Note: the PDK is modified. The flow below ran on ASAP7 with modified .lib files, in which the cells' delays, pin capacitances and power were randomly rescaled. The results are therefore not those of the original ASAP7. The other PDK files (.lef, .gds, wire RC) are unchanged.

$ cat src/rtl/cpu_pkg.sv
// ----------------------------------------------------------------------------
// cpu_pkg
// Shared definitions for the five-stage MIPS core front end.
//   NOP_INSTR       : all-zero word (sll $0,$0,0), used as the IF/ID bubble
//   RESET_PC_DEF    : default PC after reset
//   EXC_VECTOR_DEF  : default illegal-instruction vector
//   PCSRC_*         : next-PC source encoding, shared with the control decoder
//   ifid_act_e      : what the IF/ID register does on the next edge
// ----------------------------------------------------------------------------
package cpu_pkg;

  localparam logic [31:0] NOP_INSTR      = 32'h0000_0000;
  localparam logic [31:0] RESET_PC_DEF   = 32'h0000_0000;
  localparam logic [31:0] EXC_VECTOR_DEF = 32'h8000_0008;

  localparam logic [2:0] PCSRC_SEQ    = 3'b000;
  localparam logic [2:0] PCSRC_BRANCH = 3'b001;
  localparam logic [2:0] PCSRC_JUMP   = 3'b010;
  localparam logic [2:0] PCSRC_JR     = 3'b011;
  localparam logic [2:0] PCSRC_EXC    = 3'b100;

  typedef enum logic [1:0] {
    ACT_LOAD   = 2'b00,
    ACT_HOLD   = 2'b01,
    ACT_BUBBLE = 2'b10
  } ifid_act_e;

endpackage

$ cat src/rtl/pc_next_sel.sv
// ----------------------------------------------------------------------------
// pc_next_sel
// Combinational next-PC priority mux and IF/ID action select for fetch_stage.
// Optional feature macro: FETCH_DELAY_SLOT_EN (jumps keep the fetched
// instruction in IF/ID as an architectural delay slot).
// Ports:
//   pc            in  32  current PC
//   stall         in  1   hold PC and IF/ID
//   jump_req      in  1   ID-stage jump request
//   jump_target   in  32  jump destination
//   branch_taken  in  1   EX-stage taken branch
//   branch_target in  32  branch destination
//   exception     in  1   ID-stage illegal instruction
//   pc_plus4      out 32  pc + 4 (wraps silently)
//   next_pc       out 32  PC to load on the next edge
//   ifid_act      out 2   IF/ID load / hold / bubble
// ----------------------------------------------------------------------------
module pc_next_sel
  import cpu_pkg::*;
#(
  parameter logic [31:0] EXC_VECTOR = EXC_VECTOR_DEF
) (
  input  logic        [31:0] pc,
  input  logic               stall,
  input  logic               jump_req,
  input  logic        [31:0] jump_target,
  input  logic               branch_taken,
  input  logic        [31:0] branch_target,
  input  logic               exception,
  output logic        [31:0] pc_plus4,
  output logic        [31:0] next_pc,
  output ifid_act_e          ifid_act
);

  logic [2:0] pc_src;

  assign pc_plus4 = pc + 32'd4;

  // Branch outranks stall because the EX instruction is older; stall outranks
  // jump because a stalled jr/jalr does not yet have a valid target.
  always_comb begin
    pc_src   = PCSRC_SEQ;
    ifid_act = ACT_LOAD;
    if (branch_taken) begin
      pc_src   = PCSRC_BRANCH;
      ifid_act = ACT_BUBBLE;
    end else if (exception) begin
      pc_src   = PCSRC_EXC;
      ifid_act = ACT_BUBBLE;
    end else if (stall) begin
      ifid_act = ACT_HOLD;
    end else if (jump_req) begin
      pc_src   = PCSRC_JUMP;
`ifdef FETCH_DELAY_SLOT_EN
      ifid_act = ACT_LOAD;
`else
      ifid_act = ACT_BUBBLE;
`endif
    end
  end

  always_comb begin
    next_pc = pc_plus4;
    case (pc_src)
      PCSRC_BRANCH:         next_pc = branch_target;
      PCSRC_EXC:            next_pc = EXC_VECTOR;
      PCSRC_JUMP, PCSRC_JR: next_pc = jump_target;
      default:              next_pc = pc_plus4;
    endcase
    if (ifid_act == ACT_HOLD) next_pc = pc;
  end

endmodule

$ cat src/rtl/fetch_stage.sv
// ----------------------------------------------------------------------------
// fetch_stage
// Instruction-fetch stage plus IF/ID pipeline register. Holds the PC, drives
// the instruction-memory address, captures the fetched word into IF/ID and
// exposes opcode/funct to the ID-stage decoder.
// Optional feature macro: FETCH_DELAY_SLOT_EN (see pc_next_sel).
// Ports:
//   clk, rst_n      clock (rising edge), asynchronous active-low reset
//   imem_addr       out 32  current PC
//   imem_rdata      in  32  instruction at imem_addr (same cycle)
//   stall           in  1   freeze PC and IF/ID
//   jump_req        in  1   ID jump, with jump_target
//   branch_taken    in  1   EX taken branch, with branch_target
//   exception       in  1   ID illegal instruction -> EXC_VECTOR
//   if_id_instr     out 32  registered instruction
//   if_id_pc_plus4  out 32  registered PC+4 of that instruction
//   if_id_valid     out 1   0 = bubble
//   opcode, funct   out 6   fields of if_id_instr
// ----------------------------------------------------------------------------
module fetch_stage
  import cpu_pkg::*;
#(
  parameter logic [31:0] RESET_PC   = RESET_PC_DEF,
  parameter logic [31:0] EXC_VECTOR = EXC_VECTOR_DEF
) (
  input  logic        clk,
  input  logic        rst_n,
  output logic [31:0] imem_addr,
  input  logic [31:0] imem_rdata,
  input  logic        stall,
  input  logic        jump_req,
  input  logic [31:0] jump_target,
  input  logic        branch_taken,
  input  logic [31:0] branch_target,
  input  logic        exception,
  output logic [31:0] if_id_instr,
  output logic [31:0] if_id_pc_plus4,
  output logic        if_id_valid,
  output logic [5:0]  opcode,
  output logic [5:0]  funct
);

  logic [31:0] pc;
  logic [31:0] pc_plus4;
  logic [31:0] next_pc;
  ifid_act_e   ifid_act;

  pc_next_sel #(
    .EXC_VECTOR (EXC_VECTOR)
  ) u_pc_next_sel (
    .pc            (pc),
    .stall         (stall),
    .jump_req      (jump_req),
    .jump_target   (jump_target),
    .branch_taken  (branch_taken),
    .branch_target (branch_target),
    .exception     (exception),
    .pc_plus4      (pc_plus4),
    .next_pc       (next_pc),
    .ifid_act      (ifid_act)
  );

  // IF stage: program counter
  always_ff @(posedge clk or negedge rst_n) begin
    if (!rst_n) pc <= RESET_PC;
    else        pc <= next_pc;
  end

  assign imem_addr = pc;

  // IF/ID boundary
  always_ff @(posedge clk or negedge rst_n) begin
    if (!rst_n) begin
      if_id_instr    <= NOP_INSTR;
      if_id_pc_plus4 <= 32'h0;
      if_id_valid    <= 1'b0;
    end else begin
      case (ifid_act)
        ACT_LOAD: begin
          if_id_instr    <= imem_rdata;
          if_id_pc_plus4 <= pc_plus4;
          if_id_valid    <= 1'b1;
        end
        ACT_BUBBLE: begin
          if_id_instr    <= NOP_INSTR;
          if_id_pc_plus4 <= 32'h0;
          if_id_valid    <= 1'b0;
        end
        default: ;
      endcase
    end
  end

  assign opcode = if_id_instr[31:26];
  assign funct  = if_id_instr[5:0];

endmodule

$ cat config.mk
export PLATFORM = asap7
export DESIGN_NAME = fetch_stage
export DESIGN_NICKNAME = d
export VERILOG_FILES = /design/src/rtl/cpu_pkg.sv /design/src/rtl/pc_next_sel.sv /design/src/rtl/fetch_stage.sv
export SDC_FILE = /design/constraint.sdc
export NUM_CORES = 1
export LEC_CHECK = 0
export ABC_AREA = 1
export BUFFER_PORTS_ARGS = -buffer_cell BUFx2_ASAP7_75t_R
export CAP_MARGIN = 10
export CORE_MARGIN = 2.5
export CORE_UTILIZATION = 53
export CORNER = TC
export DETAILED_ROUTE_END_ITERATION = 6
export HOLD_SLACK_MARGIN = 5.0
export PLACE_DENSITY = 0.84
export SLEW_MARGIN = 25
export SYNTH_ARGS = -nofsm -noshare
export SYNTH_HDL_FRONTEND = slang
export SYNTH_SLANG_ARGS = --single-unit
export TC_NLDM_LIB_FILES = /design/modified/asap7sc7p5t_AO_RVT_TT_nldm_211120.lib /design/modified/asap7sc7p5t_INVBUF_RVT_TT_nldm_220122.lib /design/modified/asap7sc7p5t_OA_RVT_TT_nldm_211120.lib /design/modified/asap7sc7p5t_SIMPLE_RVT_TT_nldm_211120.lib /design/modified/asap7sc7p5t_SEQ_RVT_TT_nldm_220123.lib
$ cat constraint.sdc
# times in ps, capacitances in fF
create_clock -name clk -period 450 [get_ports clk]
set_clock_uncertainty 5 [all_clocks]
set_input_delay 22.5 -clock clk [delete_from_list [all_inputs] [get_ports clk]]
set_output_delay 22.5 -clock clk [all_outputs]
set_load 5 [all_outputs]
$ cat asap7_excerpts/config.mk
# Some lines of asap7/config.mk
# The design's config.mk overrides what is set with ?=.
export DONT_USE_CELLS          = *x1p*_ASAP7* *xp*_ASAP7*
export DONT_USE_CELLS          += SDF* ICG*
export IO_PLACER_H             ?= M4
export IO_PLACER_V             ?= M5
export MIN_ROUTING_LAYER       ?= M2
export MIN_CLK_ROUTING_LAYER   ?= M4
export MAX_ROUTING_LAYER       ?= M7
$ cat asap7_excerpts/tech.lef
# Some lines of asap7/lef/asap7_tech_1x_201209.lef
LAYER M1
  TYPE ROUTING ;
  DIRECTION VERTICAL ;
  PITCH 0.036 ;
  WIDTH 0.018 ;
END M1
LAYER M2
  TYPE ROUTING ;
  DIRECTION HORIZONTAL ;
  WIDTH 0.018 ;
  PITCH 0.045 0.036 ;
END M2
LAYER M3
  TYPE ROUTING ;
  DIRECTION VERTICAL ;
  PITCH 0.036 ;
  WIDTH 0.018 ;
END M3
LAYER M4
  TYPE ROUTING ;
  DIRECTION HORIZONTAL ;
  PITCH 0.048 ;
  WIDTH 0.024 ;
END M4
LAYER M5
  TYPE ROUTING ;
  DIRECTION VERTICAL ;
  PITCH 0.048 ;
  WIDTH 0.024 ;
END M5
LAYER M6
  TYPE ROUTING ;
  DIRECTION HORIZONTAL ;
  PITCH 0.064 ;
  WIDTH 0.032 ;
END M6
LAYER M7
  TYPE ROUTING ;
  DIRECTION VERTICAL ;
  PITCH 0.064 ;
  WIDTH 0.032 ;
  TYPE ROUTING ;
  DIRECTION VERTICAL ;
END M7
# Some lines of asap7/lef/asap7sc7p5t_28_R_1x_220121a.lef
SITE asap7sc7p5t
  CLASS CORE ;
  SIZE 0.054 BY 0.270 ;
END asap7sc7p5t
$ cat asap7_excerpts/setRC.tcl
# Some lines of asap7/setRC.tcl
# kohm/um and fF/um, for estimates until the routed wires are extracted.
set_layer_rc -layer M2 -resistance 4.62311E-02 -capacitance 1.84542E-01
set_layer_rc -layer M3 -resistance 3.63251E-02 -capacitance 1.53955E-01
set_layer_rc -layer M4 -resistance 2.03083E-02 -capacitance 1.89434E-01
set_layer_rc -layer M5 -resistance 1.93005E-02 -capacitance 1.71593E-01
set_layer_rc -layer M6 -resistance 1.18619E-02 -capacitance 1.76146E-01
set_layer_rc -layer M7 -resistance 1.25311E-02 -capacitance 1.47030E-01
set_wire_rc -signal -resistance 3.23151E-02 -capacitance 1.73323E-01
set_wire_rc -clock -resistance 5.13971E-02 -capacitance 1.44549E-01
$ cat asap7_excerpts/modified/cells.lib
/* Modified .lib (not the original ASAP7 values) */
/* An excerpt, not the whole library; the values are the modified ones that the flow read. Cells:
   for some kinds of gate, the type with the most instances after synthesis (run 1). It also covers
   part of the worst setup path after synthesis (run 1). Delay tables are given for some arcs of
   that path, cut to the rows and columns near its slews and loads. Further tables are examples,
   with their first few index points only. All files have the units and conditions of the first.
   Everything else is left out. */
/* /design/modified/asap7sc7p5t_AO_RVT_TT_nldm_211120.lib (modified) */
library (asap7sc7p5t_AO_RVT_TT_nldm_211120) {
  delay_model : table_lookup;
  capacitive_load_unit (1,ff);
  leakage_power_unit : "1pW";
  time_unit : "1ps";
  voltage_unit : "1V";
  nom_voltage : 0.7;
  lu_table_template (delay_template_7x7_x1) {
    variable_1 : input_net_transition;
    variable_2 : total_output_net_capacitance;
  }
  power_lut_template (power_template_7x7_x1) {
    variable_1 : input_transition_time;
    variable_2 : total_output_net_capacitance;
  }
  cell (AO21x1_ASAP7_75t_R) {
    area : 0.08748;
    pin (Y) {
      direction : output;
      function : "(A1 * A2) + (B)";
      max_capacitance : 46.08;
      timing () {
        related_pin : "A1";
        timing_sense : positive_unate;
        timing_type : combinational;
        cell_fall (delay_template_7x7_x1) {
          index_1 ("10, 20, 40");
          index_2 ("0.72, 1.44, 2.88");
          values ( \
            "34.293, 39.2205, 47.756", \
            "39.5722, 44.4807, 53.0211", \
            "48.4698, 53.5454, 62.2018" \
          );
        }
      }
    }
    pin (A1) {
      direction : input;
      capacitance : 0.572706;
    }
    pin (A2) {
      direction : input;
      capacitance : 0.587121;
    }
    pin (B) {
      direction : input;
      capacitance : 0.587859;
    }
  }
  cell (AO22x1_ASAP7_75t_R) {
    area : 0.13122;
    leakage_power () {
      value : 117.352;
    }
    pin (Y) {
      direction : output;
      function : "(A1 * A2) + (B1 * B2)";
      max_capacitance : 46.08;
      internal_power () {
        related_pin : "B2";
        when : "(!A1 * !A2 * B1)";
        rise_power (power_template_7x7_x1) {
          index_1 ("5, 10, 20");
          index_2 ("0.72, 1.44, 2.88");
          values ( \
            "0.0757368, 0.0788407, 0.0817782", \
            "0.0736716, 0.0764587, 0.079462", \
            "0.0701813, 0.0720158, 0.0748053" \
          );
        }
      }
    }
    pin (A1) {
      direction : input;
      capacitance : 0.384485;
    }
    pin (A2) {
      direction : input;
      capacitance : 0.420833;
    }
    pin (B1) {
      direction : input;
      capacitance : 0.40884;
    }
    pin (B2) {
      direction : input;
      capacitance : 0.436145;
    }
  }
}
/* /design/modified/asap7sc7p5t_INVBUF_RVT_TT_nldm_220122.lib (modified) */
library (asap7sc7p5t_INVBUF_RVT_TT_nldm_211120) {
  lu_table_template (delay_template_7x7_x1) {
    variable_1 : input_net_transition;
    variable_2 : total_output_net_capacitance;
  }
  cell (BUFx2_ASAP7_75t_R) {
    area : 0.0729;
    leakage_power () {
      value : 106.412;
    }
    pin (Y) {
      direction : output;
      function : "A";
      max_capacitance : 92.16;
      timing () {
        related_pin : "A";
        timing_sense : positive_unate;
        timing_type : combinational;
        cell_rise (delay_template_7x7_x1) {
          index_1 ("5, 10");
          index_2 ("1.44, 2.88");
          values ( \
            "29.4793, 35.2509", \
            "32.5737, 38.2241" \
          );
        }
      }
    }
    pin (A) {
      direction : input;
      capacitance : 0.470166;
    }
  }
  cell (INVx1_ASAP7_75t_R) {
    area : 0.04374;
    leakage_power () {
      value : 42.4618;
    }
    pin (Y) {
      direction : output;
      function : "!A";
      max_capacitance : 46.08;
      timing () {
        related_pin : "A";
        timing_sense : negative_unate;
        timing_type : combinational;
        cell_rise (delay_template_7x7_x1) {
          index_1 ("5, 10, 20");
          index_2 ("0.72, 1.44");
          values ( \
            "8.84115, 12.5968", \
            "11.1352, 14.8684", \
            "14.8393, 19.5438" \
          );
        }
      }
    }
    pin (A) {
      direction : input;
      capacitance : 0.582732;
    }
  }
}
/* /design/modified/asap7sc7p5t_OA_RVT_TT_nldm_211120.lib (modified) */
library (asap7sc7p5t_OA_RVT_TT_nldm_211120) {
  lu_table_template (delay_template_7x7_x1) {
    variable_1 : input_net_transition;
    variable_2 : total_output_net_capacitance;
  }
  cell (OAI21x1_ASAP7_75t_R) {
    area : 0.11664;
    leakage_power () {
      value : 102.262;
    }
    pin (Y) {
      direction : output;
      function : "(!A1 * !A2) + (!B)";
      max_capacitance : 46.08;
      timing () {
        related_pin : "A1";
        timing_sense : negative_unate;
        timing_type : combinational;
        cell_rise (delay_template_7x7_x1) {
          index_1 ("5, 10");
          index_2 ("0.72, 1.44");
          values ( \
            "19.94, 25.4401", \
            "22.8678, 28.4231" \
          );
        }
      }
    }
    pin (A1) {
      direction : input;
      capacitance : 0.956664;
    }
    pin (A2) {
      direction : input;
      capacitance : 0.819147;
    }
    pin (B) {
      direction : input;
      capacitance : 1.07559;
    }
  }
}
/* /design/modified/asap7sc7p5t_SIMPLE_RVT_TT_nldm_211120.lib (modified) */
library (asap7sc7p5t_SIMPLE_RVT_TT_nldm_211120) {
  lu_table_template (delay_template_7x7_x1) {
    variable_1 : input_net_transition;
    variable_2 : total_output_net_capacitance;
  }
  power_lut_template (power_template_7x7_x1) {
    variable_1 : input_transition_time;
    variable_2 : total_output_net_capacitance;
  }
  cell (AND2x2_ASAP7_75t_R) {
    area : 0.08748;
    leakage_power () {
      value : 152.782;
    }
    pin (Y) {
      direction : output;
      function : "(A * B)";
      max_capacitance : 92.16;
      timing () {
        related_pin : "A";
        timing_sense : positive_unate;
        timing_type : combinational;
        cell_rise (delay_template_7x7_x1) {
          index_1 ("5, 10, 20");
          index_2 ("1.44, 2.88");
          values ( \
            "27.4702, 32.5357", \
            "29.1826, 34.2328", \
            "32.4461, 37.4877" \
          );
        }
      }
    }
    pin (A) {
      direction : input;
      capacitance : 0.43016;
    }
    pin (B) {
      direction : input;
      capacitance : 0.468427;
    }
  }
  cell (NAND2x1_ASAP7_75t_R) {
    area : 0.08748;
    leakage_power () {
      value : 78.4625;
    }
    pin (Y) {
      direction : output;
      function : "(!A) + (!B)";
      max_capacitance : 46.08;
    }
    pin (A) {
      direction : input;
      capacitance : 1.04959;
    }
    pin (B) {
      direction : input;
      capacitance : 1.04975;
    }
  }
  cell (NAND2x2_ASAP7_75t_R) {
    area : 0.1458;
    pin (Y) {
      direction : output;
      function : "(!A) + (!B)";
      max_capacitance : 92.16;
      timing () {
        related_pin : "B";
        timing_sense : negative_unate;
        timing_type : combinational;
        cell_rise (delay_template_7x7_x1) {
          index_1 ("40, 80, 160");
          index_2 ("1.44, 2.88, 5.76");
          values ( \
            "28.4168, 35.7813, 47.5297", \
            "38.5956, 48.8185, 64.637", \
            "53.1668, 67.2202, 88.8393" \
          );
        }
      }
    }
    pin (A) {
      direction : input;
      capacitance : 2.03737;
    }
    pin (B) {
      direction : input;
      capacitance : 2.16189;
    }
  }
  cell (NOR2x1_ASAP7_75t_R) {
    area : 0.08748;
    leakage_power () {
      value : 85.3453;
    }
    pin (Y) {
      direction : output;
      function : "(!A * !B)";
      max_capacitance : 46.08;
      timing () {
        related_pin : "A";
        timing_sense : negative_unate;
        timing_type : combinational;
        cell_fall (delay_template_7x7_x1) {
          index_1 ("10, 20, 40, 80");
          index_2 ("2.88, 5.76");
          values ( \
            "21.4352, 32.9629", \
            "25.7696, 37.103", \
            "33.9586, 45.7194", \
            "45.7361, 61.5079" \
          );
        }
      }
      internal_power () {
        related_pin : "B";
        rise_power (power_template_7x7_x1) {
          index_1 ("5, 10");
          index_2 ("0.72, 1.44, 2.88");
          values ( \
            "0.209835, 0.213947, 0.216902", \
            "0.203182, 0.20951, 0.211265" \
          );
        }
      }
    }
    pin (A) {
      direction : input;
      capacitance : 0.981333;
    }
    pin (B) {
      direction : input;
      capacitance : 0.996836;
    }
  }
  cell (OR2x6_ASAP7_75t_R) {
    area : 0.17496;
    pin (Y) {
      direction : output;
      function : "(A) + (B)";
      max_capacitance : 184.32;
      timing () {
        related_pin : "A";
        timing_sense : positive_unate;
        timing_type : combinational;
        cell_rise (delay_template_7x7_x1) {
          index_1 ("40, 80, 160");
          index_2 ("2.88, 5.76");
          values ( \
            "32.1476, 34.9666", \
            "41.0978, 44.1129", \
            "53.487, 56.8109" \
          );
        }
      }
    }
    pin (A) {
      direction : input;
      capacitance : 1.10827;
    }
    pin (B) {
      direction : input;
      capacitance : 1.09318;
    }
  }
  cell (OR3x1_ASAP7_75t_R) {
    area : 0.08748;
    leakage_power () {
      value : 73.102;
    }
    pin (Y) {
      direction : output;
      function : "(A) + (B) + (C)";
      max_capacitance : 46.08;
    }
    pin (A) {
      direction : input;
      capacitance : 0.644745;
    }
    pin (B) {
      direction : input;
      capacitance : 0.602838;
    }
    pin (C) {
      direction : input;
      capacitance : 0.603149;
    }
  }
  cell (TIEHIx1_ASAP7_75t_R) {
    area : 0.04374;
    leakage_power () {
      value : 0.587478;
    }
    pin (H) {
      direction : output;
      function : "1";
    }
  }
  cell (XOR2x2_ASAP7_75t_R) {
    area : 0.16038;
    leakage_power () {
      value : 162.721;
    }
    pin (Y) {
      direction : output;
      function : "(A * !B) + (!A * B)";
      max_capacitance : 92.16;
      timing () {
        related_pin : "A";
        timing_sense : positive_unate;
        timing_type : combinational;
        when : "!B";
        cell_rise (delay_template_7x7_x1) {
          index_1 ("5, 10, 20");
          index_2 ("1.44, 2.88");
          values ( \
            "40.0913, 46.8907", \
            "42.1908, 48.9855", \
            "46.0837, 52.8467" \
          );
        }
      }
    }
    pin (A) {
      direction : input;
      capacitance : 0.828753;
    }
    pin (B) {
      direction : input;
      capacitance : 0.874828;
    }
  }
}
/* /design/modified/asap7sc7p5t_SEQ_RVT_TT_nldm_220123.lib (modified) */
library (asap7sc7p5t_SEQ_RVT_TT_nldm_220123) {
  lu_table_template (delay_template_7x7) {
    variable_1 : input_net_transition;
    variable_2 : total_output_net_capacitance;
  }
  power_lut_template (passive_power_template_7x1) {
    variable_1 : input_transition_time;
  }
  cell (DFFASRHQNx1_ASAP7_75t_R) {
    area : 0.37908;
    leakage_power () {
      value : 268.356;
    }
    pin (QN) {
      direction : output;
      function : "IQN";
      max_capacitance : 46.08;
      timing () {
        related_pin : "CLK";
        timing_sense : non_unate;
        timing_type : rising_edge;
        cell_rise (delay_template_7x7) {
          index_1 ("5, 10");
          index_2 ("2.88, 5.76, 11.52");
          values ( \
            "104.653, 127.365, 166.453", \
            "107.436, 130.15, 169.238" \
          );
        }
      }
    }
    pin (CLK) {
      direction : input;
      capacitance : 0.611027;
      internal_power () {
        when : "(!D * !RESETN * !SETN * !QN)";
        rise_power (passive_power_template_7x1) {
          index_1 ("5, 10");
          values ( \
            "0.19759, 0.19544" \
          );
        }
      }
    }
    pin (D) {
      direction : input;
      capacitance : 0.741416;
    }
    pin (RESETN) {
      direction : input;
      capacitance : 0.976523;
    }
    pin (SETN) {
      direction : input;
      capacitance : 1.42487;
    }
    ff (IQN,IQNN) {
      clear : "!SETN";
      clocked_on : "CLK";
      next_state : "!D";
      preset : "!RESETN";
    }
  }
}
(results with the modified .lib)
# The excerpt's cells in the synthesized netlist (run 1)
[synth_cell_usage]
columns = ["cell_type", "count", "area_um2"]
rows = [
  ["NOR2x1", 129, 11.285],
  ["INVx1", 106, 4.636],
  ["DFFASRHQNx1", 97, 36.771],
  ["AO22x1", 43, 5.642],
  ["NAND2x1", 24, 2.100],
  ["BUFx2", 19, 1.385],
  ["AO21x1", 17, 1.487],
  ["OAI21x1", 9, 1.050],
  ["OR3x1", 9, 0.787],
  ["NAND2x2", 7, 1.021],
  ["AND2x2", 5, 0.437],
  ["XOR2x2", 4, 0.642],
  ["OR2x6", 1, 0.175],
  ["TIEHIx1", 1, 0.044],
  ["types not in the excerpt (21)", 144, 18.706],
  ["total", 615, 86.168],
]

# Cell delays on the worst setup path before layout (run 1)
# No wires, ideal clock.
[synth_launch]
path_type = "register to register"
launch_clk_at_ps = 0.0
[synth_path_arcs]
columns = ["cell_type", "arc", "edges", "in_slew_ps", "fanout", "load_cap_fF", "arc_delay_ps"]
rows = [
  ["DFFASRHQNx1", "CLK -> QN", "rise -> rise", 0.0, 5, 4.00, 110.7],
  ["NOR2x1", "A -> Y", "rise -> fall", 78.3, 2, 4.79, 55.6],
  ["NAND2x2", "B -> Y", "fall -> rise", 61.8, 3, 2.86, 42.8],
  ["OR2x6", "A -> Y", "rise -> rise", 46.6, 4, 5.20, 35.9],
  ["NOR2x1", "A -> Y", "rise -> fall", 15.7, 4, 3.36, 25.8],
  ["AO21x1", "A1 -> Y", "fall -> fall", 34.7, 1, 0.99, 48.0],
  ["NOR2x1", "B -> Y", "fall -> rise", 19.8, 2, 1.86, 21.1],
  ["NOR3x1", "A -> Y", "rise -> fall", 28.8, 1, 0.99, 19.5],
  ["NOR2x1", "B -> Y", "fall -> rise", 24.6, 1, 0.74, 15.9],
]
[synth_capture]
arrival_time_ps = 375.4
required_ps = 400.7
path_slack_ps = 25.3

(results with the modified .lib)
==> metrics.yaml, run 1 <==
drive_gt1_share_pct: 49.3
clk_latency_ps: 127
fillers: 622
rsz0062_at_grt: "yes"
wl_per_cell_um: 2.31
wl_um: 3010
slew_headroom_pct: 25.9
cts_tree: "built"
tightest_slew_ps: 237
grt_pass1_wl_um: 4130
path_class: "reg -> reg"
clock-sinks: 97
arrival_ps: 546
required_ps: 539
synthArstFlopShare_pct: 100
hold_ws_ps: 5.05
grt_pass1_vias: 7328
die_w_um: 17.8
place_area_um2: 107
synth-seq-cells: 97
io_buffer_count: 210
netlist_top_cells_count: "129 x NOR2x1, 106 x INVx1, 97 x DFFASRHQNx1"
path_cells: "NOR2x1 -> INVx1 -> NOR3x2 -> NAND2x2 -> NOR2x1 -> NOR2x1 -> AOI21x1 -> AOI21x1"
path_max_fanout: 4
area_delta_synth_final_pct: 52.3
start_kind: "flop"
fin_crit_sh_pct: 101
grt_max_degree: 67
die_h_um: 17.8
core_um2: 158
status: "complete, but fails checks"
vias: 8430
post_drt_via_cell_ratio: 6.46
dieArea_um2: 315
hold_class: "in -> async"
fin_ws_ps: -6.61
cp.buffers_inverters: 1
cp_top_family: "simple AND/OR/NAND/NOR gates"
nets: 1309
gp_congestion: 0.593
p_total_mw: 0.498
drt_first_pass_iters: 4
setup_viol: 3
drc: 0
cpMostUsedCell: "NOR2x1"
synth_area_leaders: "DFFASRHQNx1 43%, NOR2x1 13%, AO22x1 6.5%"
numCtsBuffers: 9
max_stage_delay_ps: 134
clkSlewWorstSetupHoldPaths_ps: 61
io_pins: 211
final_area_um2: 131
slowest_stage: "DFFASRHQNx1"
synthCells: 615
rows: 46
hold_viol: 0
synth_top_area_share_pct: 42.7
r2r_slack_ps: -7
p_leak_nw: 84.3
endpoint_kind: "flop"
drt-initial-drc-count: 180
ys_seq_area_share_pct: 42.7
num_antenna_cells: 0
slew_viol_final: 0
yosysTopAreaCell: "DFFASRHQNx1"
root_buffer: "BUFx4"
initial_utilization_pct: 54.7
maxCapViolations: 0
synth_warnings: 1
syn_area_um2: 86.2
tns_ps: -9.29
grt_use_total_pct: 10.3
max_freq_mhz: 2190
violations: "negative setup slack"
yosysUniqueCellTypes: 35
syn_avg_cell_area_um2: 0.140
detailed_place_hpwl_um: 1930
fin_crit_ps: 457
cts_max_level: 3
clock_path_buffers: 2
synth-main-ff-cell: "DFFASRHQNx1"
p_per_area_mw_per_mm2: 3790
ir_worst_vdd_v: 0.00168
ant_nets: 0
synth.most_common_cell: "NOR2x1"
grt_overflow: 0
logic make-up (layout without fill, tap and decap cells):
kind of cell / Yosys count / after routing / synth area share, %
xor+xnor: 4 / 4 / 0.745
buf+inv: 156 / 657 / 11.0
other cells: 1 / 97 / 0.0508
simple gates: 218 / 218 / 25.5
compound gates: 139 / 139 / 20.0
flops: 97 / 97 / 42.7
final timing paths:
kind,start,cells past startpoint,to
worst max register to register,imem_addr[8]$_DFFE_PN0N_,8,if_id_pc_plus4[20]$_DFFE_PN0P_
worst max-delay path,imem_addr[8]$_DFFE_PN0N_,8,if_id_pc_plus4[20]$_DFFE_PN0P_
min in group clk,jump_target[11],6,imem_addr[11]$_DFFE_PN0N_
worst min-delay path,rst_n,5,if_id_instr[1]$_DFFE_PN0P_
max in group asynchronous,rst_n,5,imem_addr[3]$_DFFE_PN0N_
worst min register to register,if_id_pc_plus4[10]$_DFFE_PN0P_,1,if_id_pc_plus4[10]$_DFFE_PN0P_
power breakdown:
group	total, mW	switching, mW	internal, mW
Clock	0.142	0.112	0.0305
Sequential	0.155	0.0157	0.139
Combinational	0.201	0.132	0.0689
placed cells by master (no fill, tap or decap), drive strengths merged, types with 18 or more instances in the layout:
cell type	n
BUF	537
NOR2	139
INV	118
DFFASRHQN	97
TIEHI	97
AO22	43
AOI21	34
NAND2	31
AOI22	27
AO21	19
NOR3	18
worst min-delay path, cell delays in order:
cell and delay [ps]:
BUFx2 24, BUFx2 30, BUFx2 32, BUFx6f 29, BUFx8 79
metal layers:
layer  wire length, um  share of wire, %  track usage [%]  vias up
M1                   -                 -                -     3034
M2                 887                29             20.4     4419
M3                1540                51             21.1      837
M4                 421                14             4.64      138
M5                 162               5.4             3.95        2
M6                   0                 0                0        0
M7                   0                 0                0        -
area by class of cell:
cell class              count  area [um2]  area share, %
multi-input cells         361        40.3           30.7
tie cells                  97        4.24           3.23
clock inverters             7        1.11          0.844
inverters                 113        5.13           3.91
flip-flops and latches     97        36.8           28.0
clock buffers               9       0.919          0.700
well taps                  92        2.68           2.04
repair buffers            528        40.1           30.5
registers in the layout, summed over array words and instances (netlist names):
name and cells:
if_id_instr 32, if_id_valid 1, imem_addr 32, if_id_pc_plus4 32
metrics by stage:
step | util (%) | setup slack, ps | cells
floorplan | - | 25.3 | 711
global placement | 68.0 | 8.84 | 1002
detailed placement | 68.0 | 0.847 | 1002
CTS | 79.1 | -2.66 | 1227
global route | 83.3 | -20.5 | 1304
finish | 83.3 | -6.61 | 1304
timing repair:
action | in CTS | in global routing
endpoints found under the hold margin | 131 | 48
pin swaps | 1 | 18
hold buffers | 206 | 64
endpoints found under the setup margin | 7 | 34
setup buffers | 3 | 11
No activity file was read; power rests on OpenSTA's default activity.
==> inputs of run 2 (changes only) <==
- CORE_MARGIN: 2.5 -> unset
- GPL_ROUTABILITY_DRIVEN: unset -> 0
(results with the modified .lib)
==> run 2 against run 1 <==
The run still ends with negative setup slack unresolved. Sequential share of layout area rose by 0.16 points. Global-route usage rose by 2.9 points. Final cell count fell by 0.23%. Die area fell by 31%. Via count fell by 2.9%. Fmax fell by 0.82%. Clock power barely moved.
==> metrics.yaml, run 2 (same netlist as run 1, synthesis figures left out) <==
max_stage_delay_ps: 129  # -5 ps
hold_class: "in -> reg"
fin_crit_ps: 460  # +3.79 ps
path_class: "reg -> reg"
dieArea_um2: 218  # -31%
required_ps: 544  # +5 ps
cpMostUsedCell: "NOR2x1"
nets: 1306  # -0.23%
num_antenna_cells: 0  # unchanged
status: "complete, but fails checks"
drt_first_pass_iters: 4  # unchanged
rsz0062_at_grt: "yes"
numCtsBuffers: 9  # unchanged
drc: 0  # unchanged
tns_ps: -14.9  # -5.64 ps
post_drt_via_cell_ratio: 6.29  # -2.7%
cts_max_level: 3  # unchanged
detailed_place_hpwl_um: 1590  # -17%
maxCapViolations: 0  # unchanged
rows: 46  # unchanged
hold_ws_ps: 7.44  # +2.39 ps
fin_crit_sh_pct: 102  # +0.84 points
ant_nets: 0  # unchanged
cp_top_family: "simple AND/OR/NAND/NOR gates"
p_per_area_mw_per_mm2: 3770  # -0.69%
grt_pass1_vias: 7299  # -0.40%
slew_headroom_pct: 33.7  # +7.8 points
clock-sinks: 97  # unchanged
die_h_um: 14.8  # -17%
arrival_ps: 554  # +9 ps
path_cells: "NOR2x1 -> NAND2x2 -> NOR2x2 -> NAND2x2 -> NOR2x1 -> NOR2x1 -> AOI21x1 -> AOI21x1"
clkSlewWorstSetupHoldPaths_ps: 61  # about the same
grt_overflow: 0  # unchanged
slowest_stage: "DFFASRHQNx1"
max_freq_mhz: 2170  # -0.82%
root_buffer: "BUFx4"
core_um2: 158  # unchanged
initial_utilization_pct: 54.7  # unchanged
mostFrequentLayoutCells: "479 x BUFx2, 127 x NOR2x1, 103 x INVx1"
ir_worst_vdd_v: 0.00186  # +11%
cp.buffers_inverters: 0  # -1
die_w_um: 14.8  # -17%
wl_um: 2570  # -15%
grt_max_degree: 59  # -12%
area_delta_synth_final_pct: 51.4
clock_path_buffers: 2  # unchanged
layout_commonest_cell: "BUFx2"
fin_ws_ps: -10.4  # -3.79 ps
drive_gt1_share_pct: 49.5  # +0.12 points
path_max_fanout: 4  # unchanged
grt_use_total_pct: 13.1  # +2.9 points
slew_viol_final: 0  # unchanged
violations: "negative setup slack"
drt-initial-drc-count: 162  # -10%
io_buffer_count: 210  # unchanged
dpl_worst_slack_ps: 1.83  # +0.986 ps
vias: 8185  # -2.9%
p_leak_nw: 83.6  # -0.84%
start_kind: "flop"
clk_latency_ps: 127  # about the same
endpoint_kind: "flop"
hold_viol: 0  # unchanged
grt_pass1_wl_um: 3580  # -13%
wl_per_cell_um: 1.97  # -15%
setup_viol: 3  # unchanged
tightest_slew_ps: 212  # -25.0 ps
io_pins: 211  # unchanged
cts_tree: "built"
==> run 2: stage by stage <==
step                power (mW)  utilization [%]  cells  cell area (um2)
detailed placement       0.320             68.0   1001              107
floorplan                0.274                -    711             90.4
finish                   0.491             82.8   1301              130
global route             0.508             82.8   1301              130
CTS                      0.478             78.7   1223              124
global placement         0.319             68.0   1001              107
==> run 2: worst paths after layout <==
path / cells after the start / to / slack [ps] / from
min reg2reg: 1 / if_id_pc_plus4[19]$_DFFE_PN0P_ / 95 / if_id_pc_plus4[19]$_DFFE_PN0P_
max in group asynchronous: 6 / imem_addr[2]$_DFFE_PN0N_ / 318 / rst_n
min: 5 / if_id_instr[22]$_DFFE_PN0P_ / 7 / imem_rdata[22]
max reg2reg: 8 / if_id_pc_plus4[20]$_DFFE_PN0P_ / -10 / imem_addr[12]$_DFFE_PN0N_
max: 8 / if_id_pc_plus4[20]$_DFFE_PN0P_ / -10 / imem_addr[12]$_DFFE_PN0N_
min in group asynchronous: 6 / if_id_instr[10]$_DFFE_PN0P_ / 34 / rst_n
==> run 2: area by class of cell <==
cell class                 instances  area, um2
clock buffer                       9      0.919
clock inverter                     7      0.860
fill                             658       27.1
inverter                         113       5.18
multi-input combinational        361       40.2
sequential                        97       36.8
tap                               92       2.68
tie                               97       4.24
timing repair buffer             525       39.6
==> run 2: power by group <==
| part | total [mW] | switching (mW) | internal, mW |
|---|---|---|---|
| clock network | 0.141 | 0.110 | 0.0305 |
| logic | 0.196 | 0.128 | 0.0678 |
| registers | 0.154 | 0.0155 | 0.139 |
==> run 2: worst min-delay path, cell delays in order <==
cell    delay [ps]
BUFx2           26
BUFx2           32
BUFx2           32
AO22x1          31
BUFx2           34
==> run 2: routing by layer <==
layer,vias up,track usage [%],wire [um],share of wire [%]
M3,754,28.1,1340,52
M2,4264,27.1,762,30
M7,-,0,3,0.12
M5,2,4.50,122,4.8
M4,133,4.32,333,13
M1,3030,-,-,-
M6,2,0,0,0
==> run 2: what timing repair did <==
action | CTS | global route
setup endpoints to repair | 6 | 24
gates cloned | 0 | 0
pin swaps | 1 | 22
endpoints found under the hold margin | 136 | 47
hold buffers | 205 | 67
setup buffers | 1 | 9
==> inputs of run 3 (changes only) <==
- CTS_CLUSTER_SIZE: unset -> 10
- SKIP_LAST_GASP: unset -> 1
(results with the modified .lib)
==> run 3 against run 2 <==
The run still ends with negative setup slack unresolved. Combinational power hardly changed. Sequential share of layout area about the same. Flip-flop and latch count stayed put. Global-route usage unchanged. Non-clock buffer count stayed put. Sequential power hardly changed. Core utilization barely moved. Critical endpoint unchanged. Largest cell class unchanged. Highest routed layer unchanged.
==> metrics.yaml, run 3 (same netlist as run 1, synthesis figures left out) <==
stdcell_count: 1301  # unchanged
grt_pass1_vias: 7299  # unchanged
tightest_slew_ps: 208  # -4.30 ps
hold_class: "in -> reg"
fin_crit_ps: 460  # -0.370 ps
grt_max_degree: 59  # unchanged
grt_overflow: 0  # unchanged
slew_viol_final: 0  # unchanged
clock_path_buffers: 2  # unchanged
reg2regPathDepth: 8  # unchanged
start_kind: "flop"
num_antenna_cells: 0  # unchanged
drt-initial-drc-count: 156  # -3.7%
mostFrequentLayoutCells: "480 x BUFx2, 127 x NOR2x1, 104 x INVx1"
io_buffer_count: 210  # unchanged
crit_path_end: "if_id_pc_plus4[20]$_DFFE_PN0P_"
timing.rr.start: "imem_addr[12]$_DFFE_PN0N_"
cts_max_level: 3  # unchanged
layout_commonest_cell: "BUFx2"
grt_use_total_pct: 13.1  # unchanged
violations: "negative setup slack"
tns_ps: -16.6  # -1.63 ps
area_delta_synth_final_pct: 51.4  # about the same
required_ps: 544  # about the same
numCtsBuffers: 9  # unchanged
core_um2: 158  # unchanged
arrival_ps: 554  # about the same
rows: 46  # unchanged
fin_ws_ps: -10.0  # +0.370 ps
endpoint_kind: "flop"
nets: 1306  # unchanged
ant_nets: 0  # unchanged
initial_utilization_pct: 54.7  # unchanged
cp-startpoint: "imem_addr[12]$_DFFE_PN0N_"
max_freq_mhz: 2170  # about the same
die_h_um: 14.8  # unchanged
hold_ws_ps: 7.66  # +0.220 ps
die_w_um: 14.8  # unchanged
setup_viol: 3  # unchanged
io_pins: 211  # unchanged
status: "complete, but fails checks"
ir_worst_vdd_v: 0.00187  # +0.23%
p_per_area_mw_per_mm2: 3770  # +0.11%
vias: 8233  # +0.59%
p_leak_nw: 83.6  # about the same
drc: 0  # unchanged
slew_headroom_pct: 35.0  # +1.3 points
detailed_place_hpwl_um: 1590  # unchanged
root_buffer: "BUFx4"
wl_um: 2590  # +0.82%
fin_util_pct: 82.8  # about the same
clk_latency_ps: 126  # about the same
wl_per_cell_um: 1.99  # +0.82%
dp.cells: 1001  # unchanged
path_max_fanout: 4  # unchanged
path_class: "reg -> reg"
cts_tree: "built"
fin_crit_sh_pct: 102  # about the same
dieArea_um2: 218  # unchanged
clock-sinks: 97  # unchanged
hold_viol: 0  # unchanged
post_drt_via_cell_ratio: 6.33  # +0.59%
clkSlewWorstSetupHoldPaths_ps: 61  # about the same
rsz0062_at_grt: "yes"
r2r_slack_ps: -10  # about the same
rr_endpoint: "if_id_pc_plus4[20]$_DFFE_PN0P_"
maxCapViolations: 0  # unchanged
grt_pass1_wl_um: 3580  # unchanged
fillers: 659  # +0.15%
drt_first_pass_iters: 4  # unchanged
drive_gt1_share_pct: 49.4  # -0.083 points
run 3: worst min path at each step:
stage	startpoint	to	slack, ps	cells after the start
2_1_floorplan	rst_n	if_id_instr[0]$_DFFE_PN0P_	-17	0
3_3_place_gp	rst_n	if_id_instr[18]$_DFFE_PN0P_	40	1
3_5_place_dp	rst_n	if_id_instr[10]$_DFFE_PN0P_	39	1
4_1_cts	jump_target[25]	imem_addr[25]$_DFFE_PN0N_	-52	4
5_1_grt	imem_rdata[16]	if_id_instr[16]$_DFFE_PN0P_	5	5
6_report	imem_rdata[22]	if_id_instr[22]$_DFFE_PN0P_	8	5
run 3: cell type report:
class / count / area [um2] / share of cell area, %
clock buffers: 9 / 0.919 / 0.704
clock inverters: 7 / 0.860 / 0.659
inverters: 113 / 5.16 / 3.96
multi-input cells: 361 / 40.2 / 30.8
flip-flops and latches: 97 / 36.8 / 28.2
well taps: 92 / 2.68 / 2.06
tie cells: 97 / 4.24 / 3.25
repair buffers: 525 / 39.6 / 30.4
run 3: through the flow:
| step | power [mW] | instance area (um2) | setup slack (ps) |
|---|---|---|---|
| final | 0.492 | 130 | -10.0 |
| after global routing | 0.508 | 130 | -28.2 |
| after CTS | 0.478 | 124 | -7.21 |
| after detailed placement | 0.320 | 107 | 1.83 |
| after global placement | 0.319 | 107 | 2.62 |
| after floorplan | 0.274 | 90.4 | 25.3 |
run 3: critical path, cell delays in order (launching register included):
cell and delay, ps:
DFFASRHQNx1 130, NOR2x1 51, NAND2x2 52, NOR2x2 28, NAND2x2 37, NOR2x1 34, NOR2x1 21, AOI21x1 30
AOI21x1 44
run 3: where the power goes:
group / leakage, nW / switching, mW / internal [mW]
Combinational: 68.0 / 0.129 / 0.0678
Sequential: 14.0 / 0.0155 / 0.139
Clock: 1.54 / 0.110 / 0.0305
Total: 83.6 / 0.254 / 0.237
run 3: timing repair:
| action | CTS | global route |
|---|---|---|
| pin swaps | 1 | 21 |
| setup endpoints to repair | 6 | 24 |
| setup buffers | 1 | 9 |
| hold buffers | 205 | 67 |
| endpoints found under the hold margin | 136 | 47 |
run 3: per-layer routing:
metal | up-vias | wire length, um | GRT usage [%]
M1 | 3028 | - | -
M2 | 4299 | 758 | 27.1
M3 | 751 | 1360 | 28.1
M4 | 147 | 335 | 4.32
M5 | 4 | 124 | 4.50
M6 | 4 | 0 | 0
M7 | - | 4 | 0
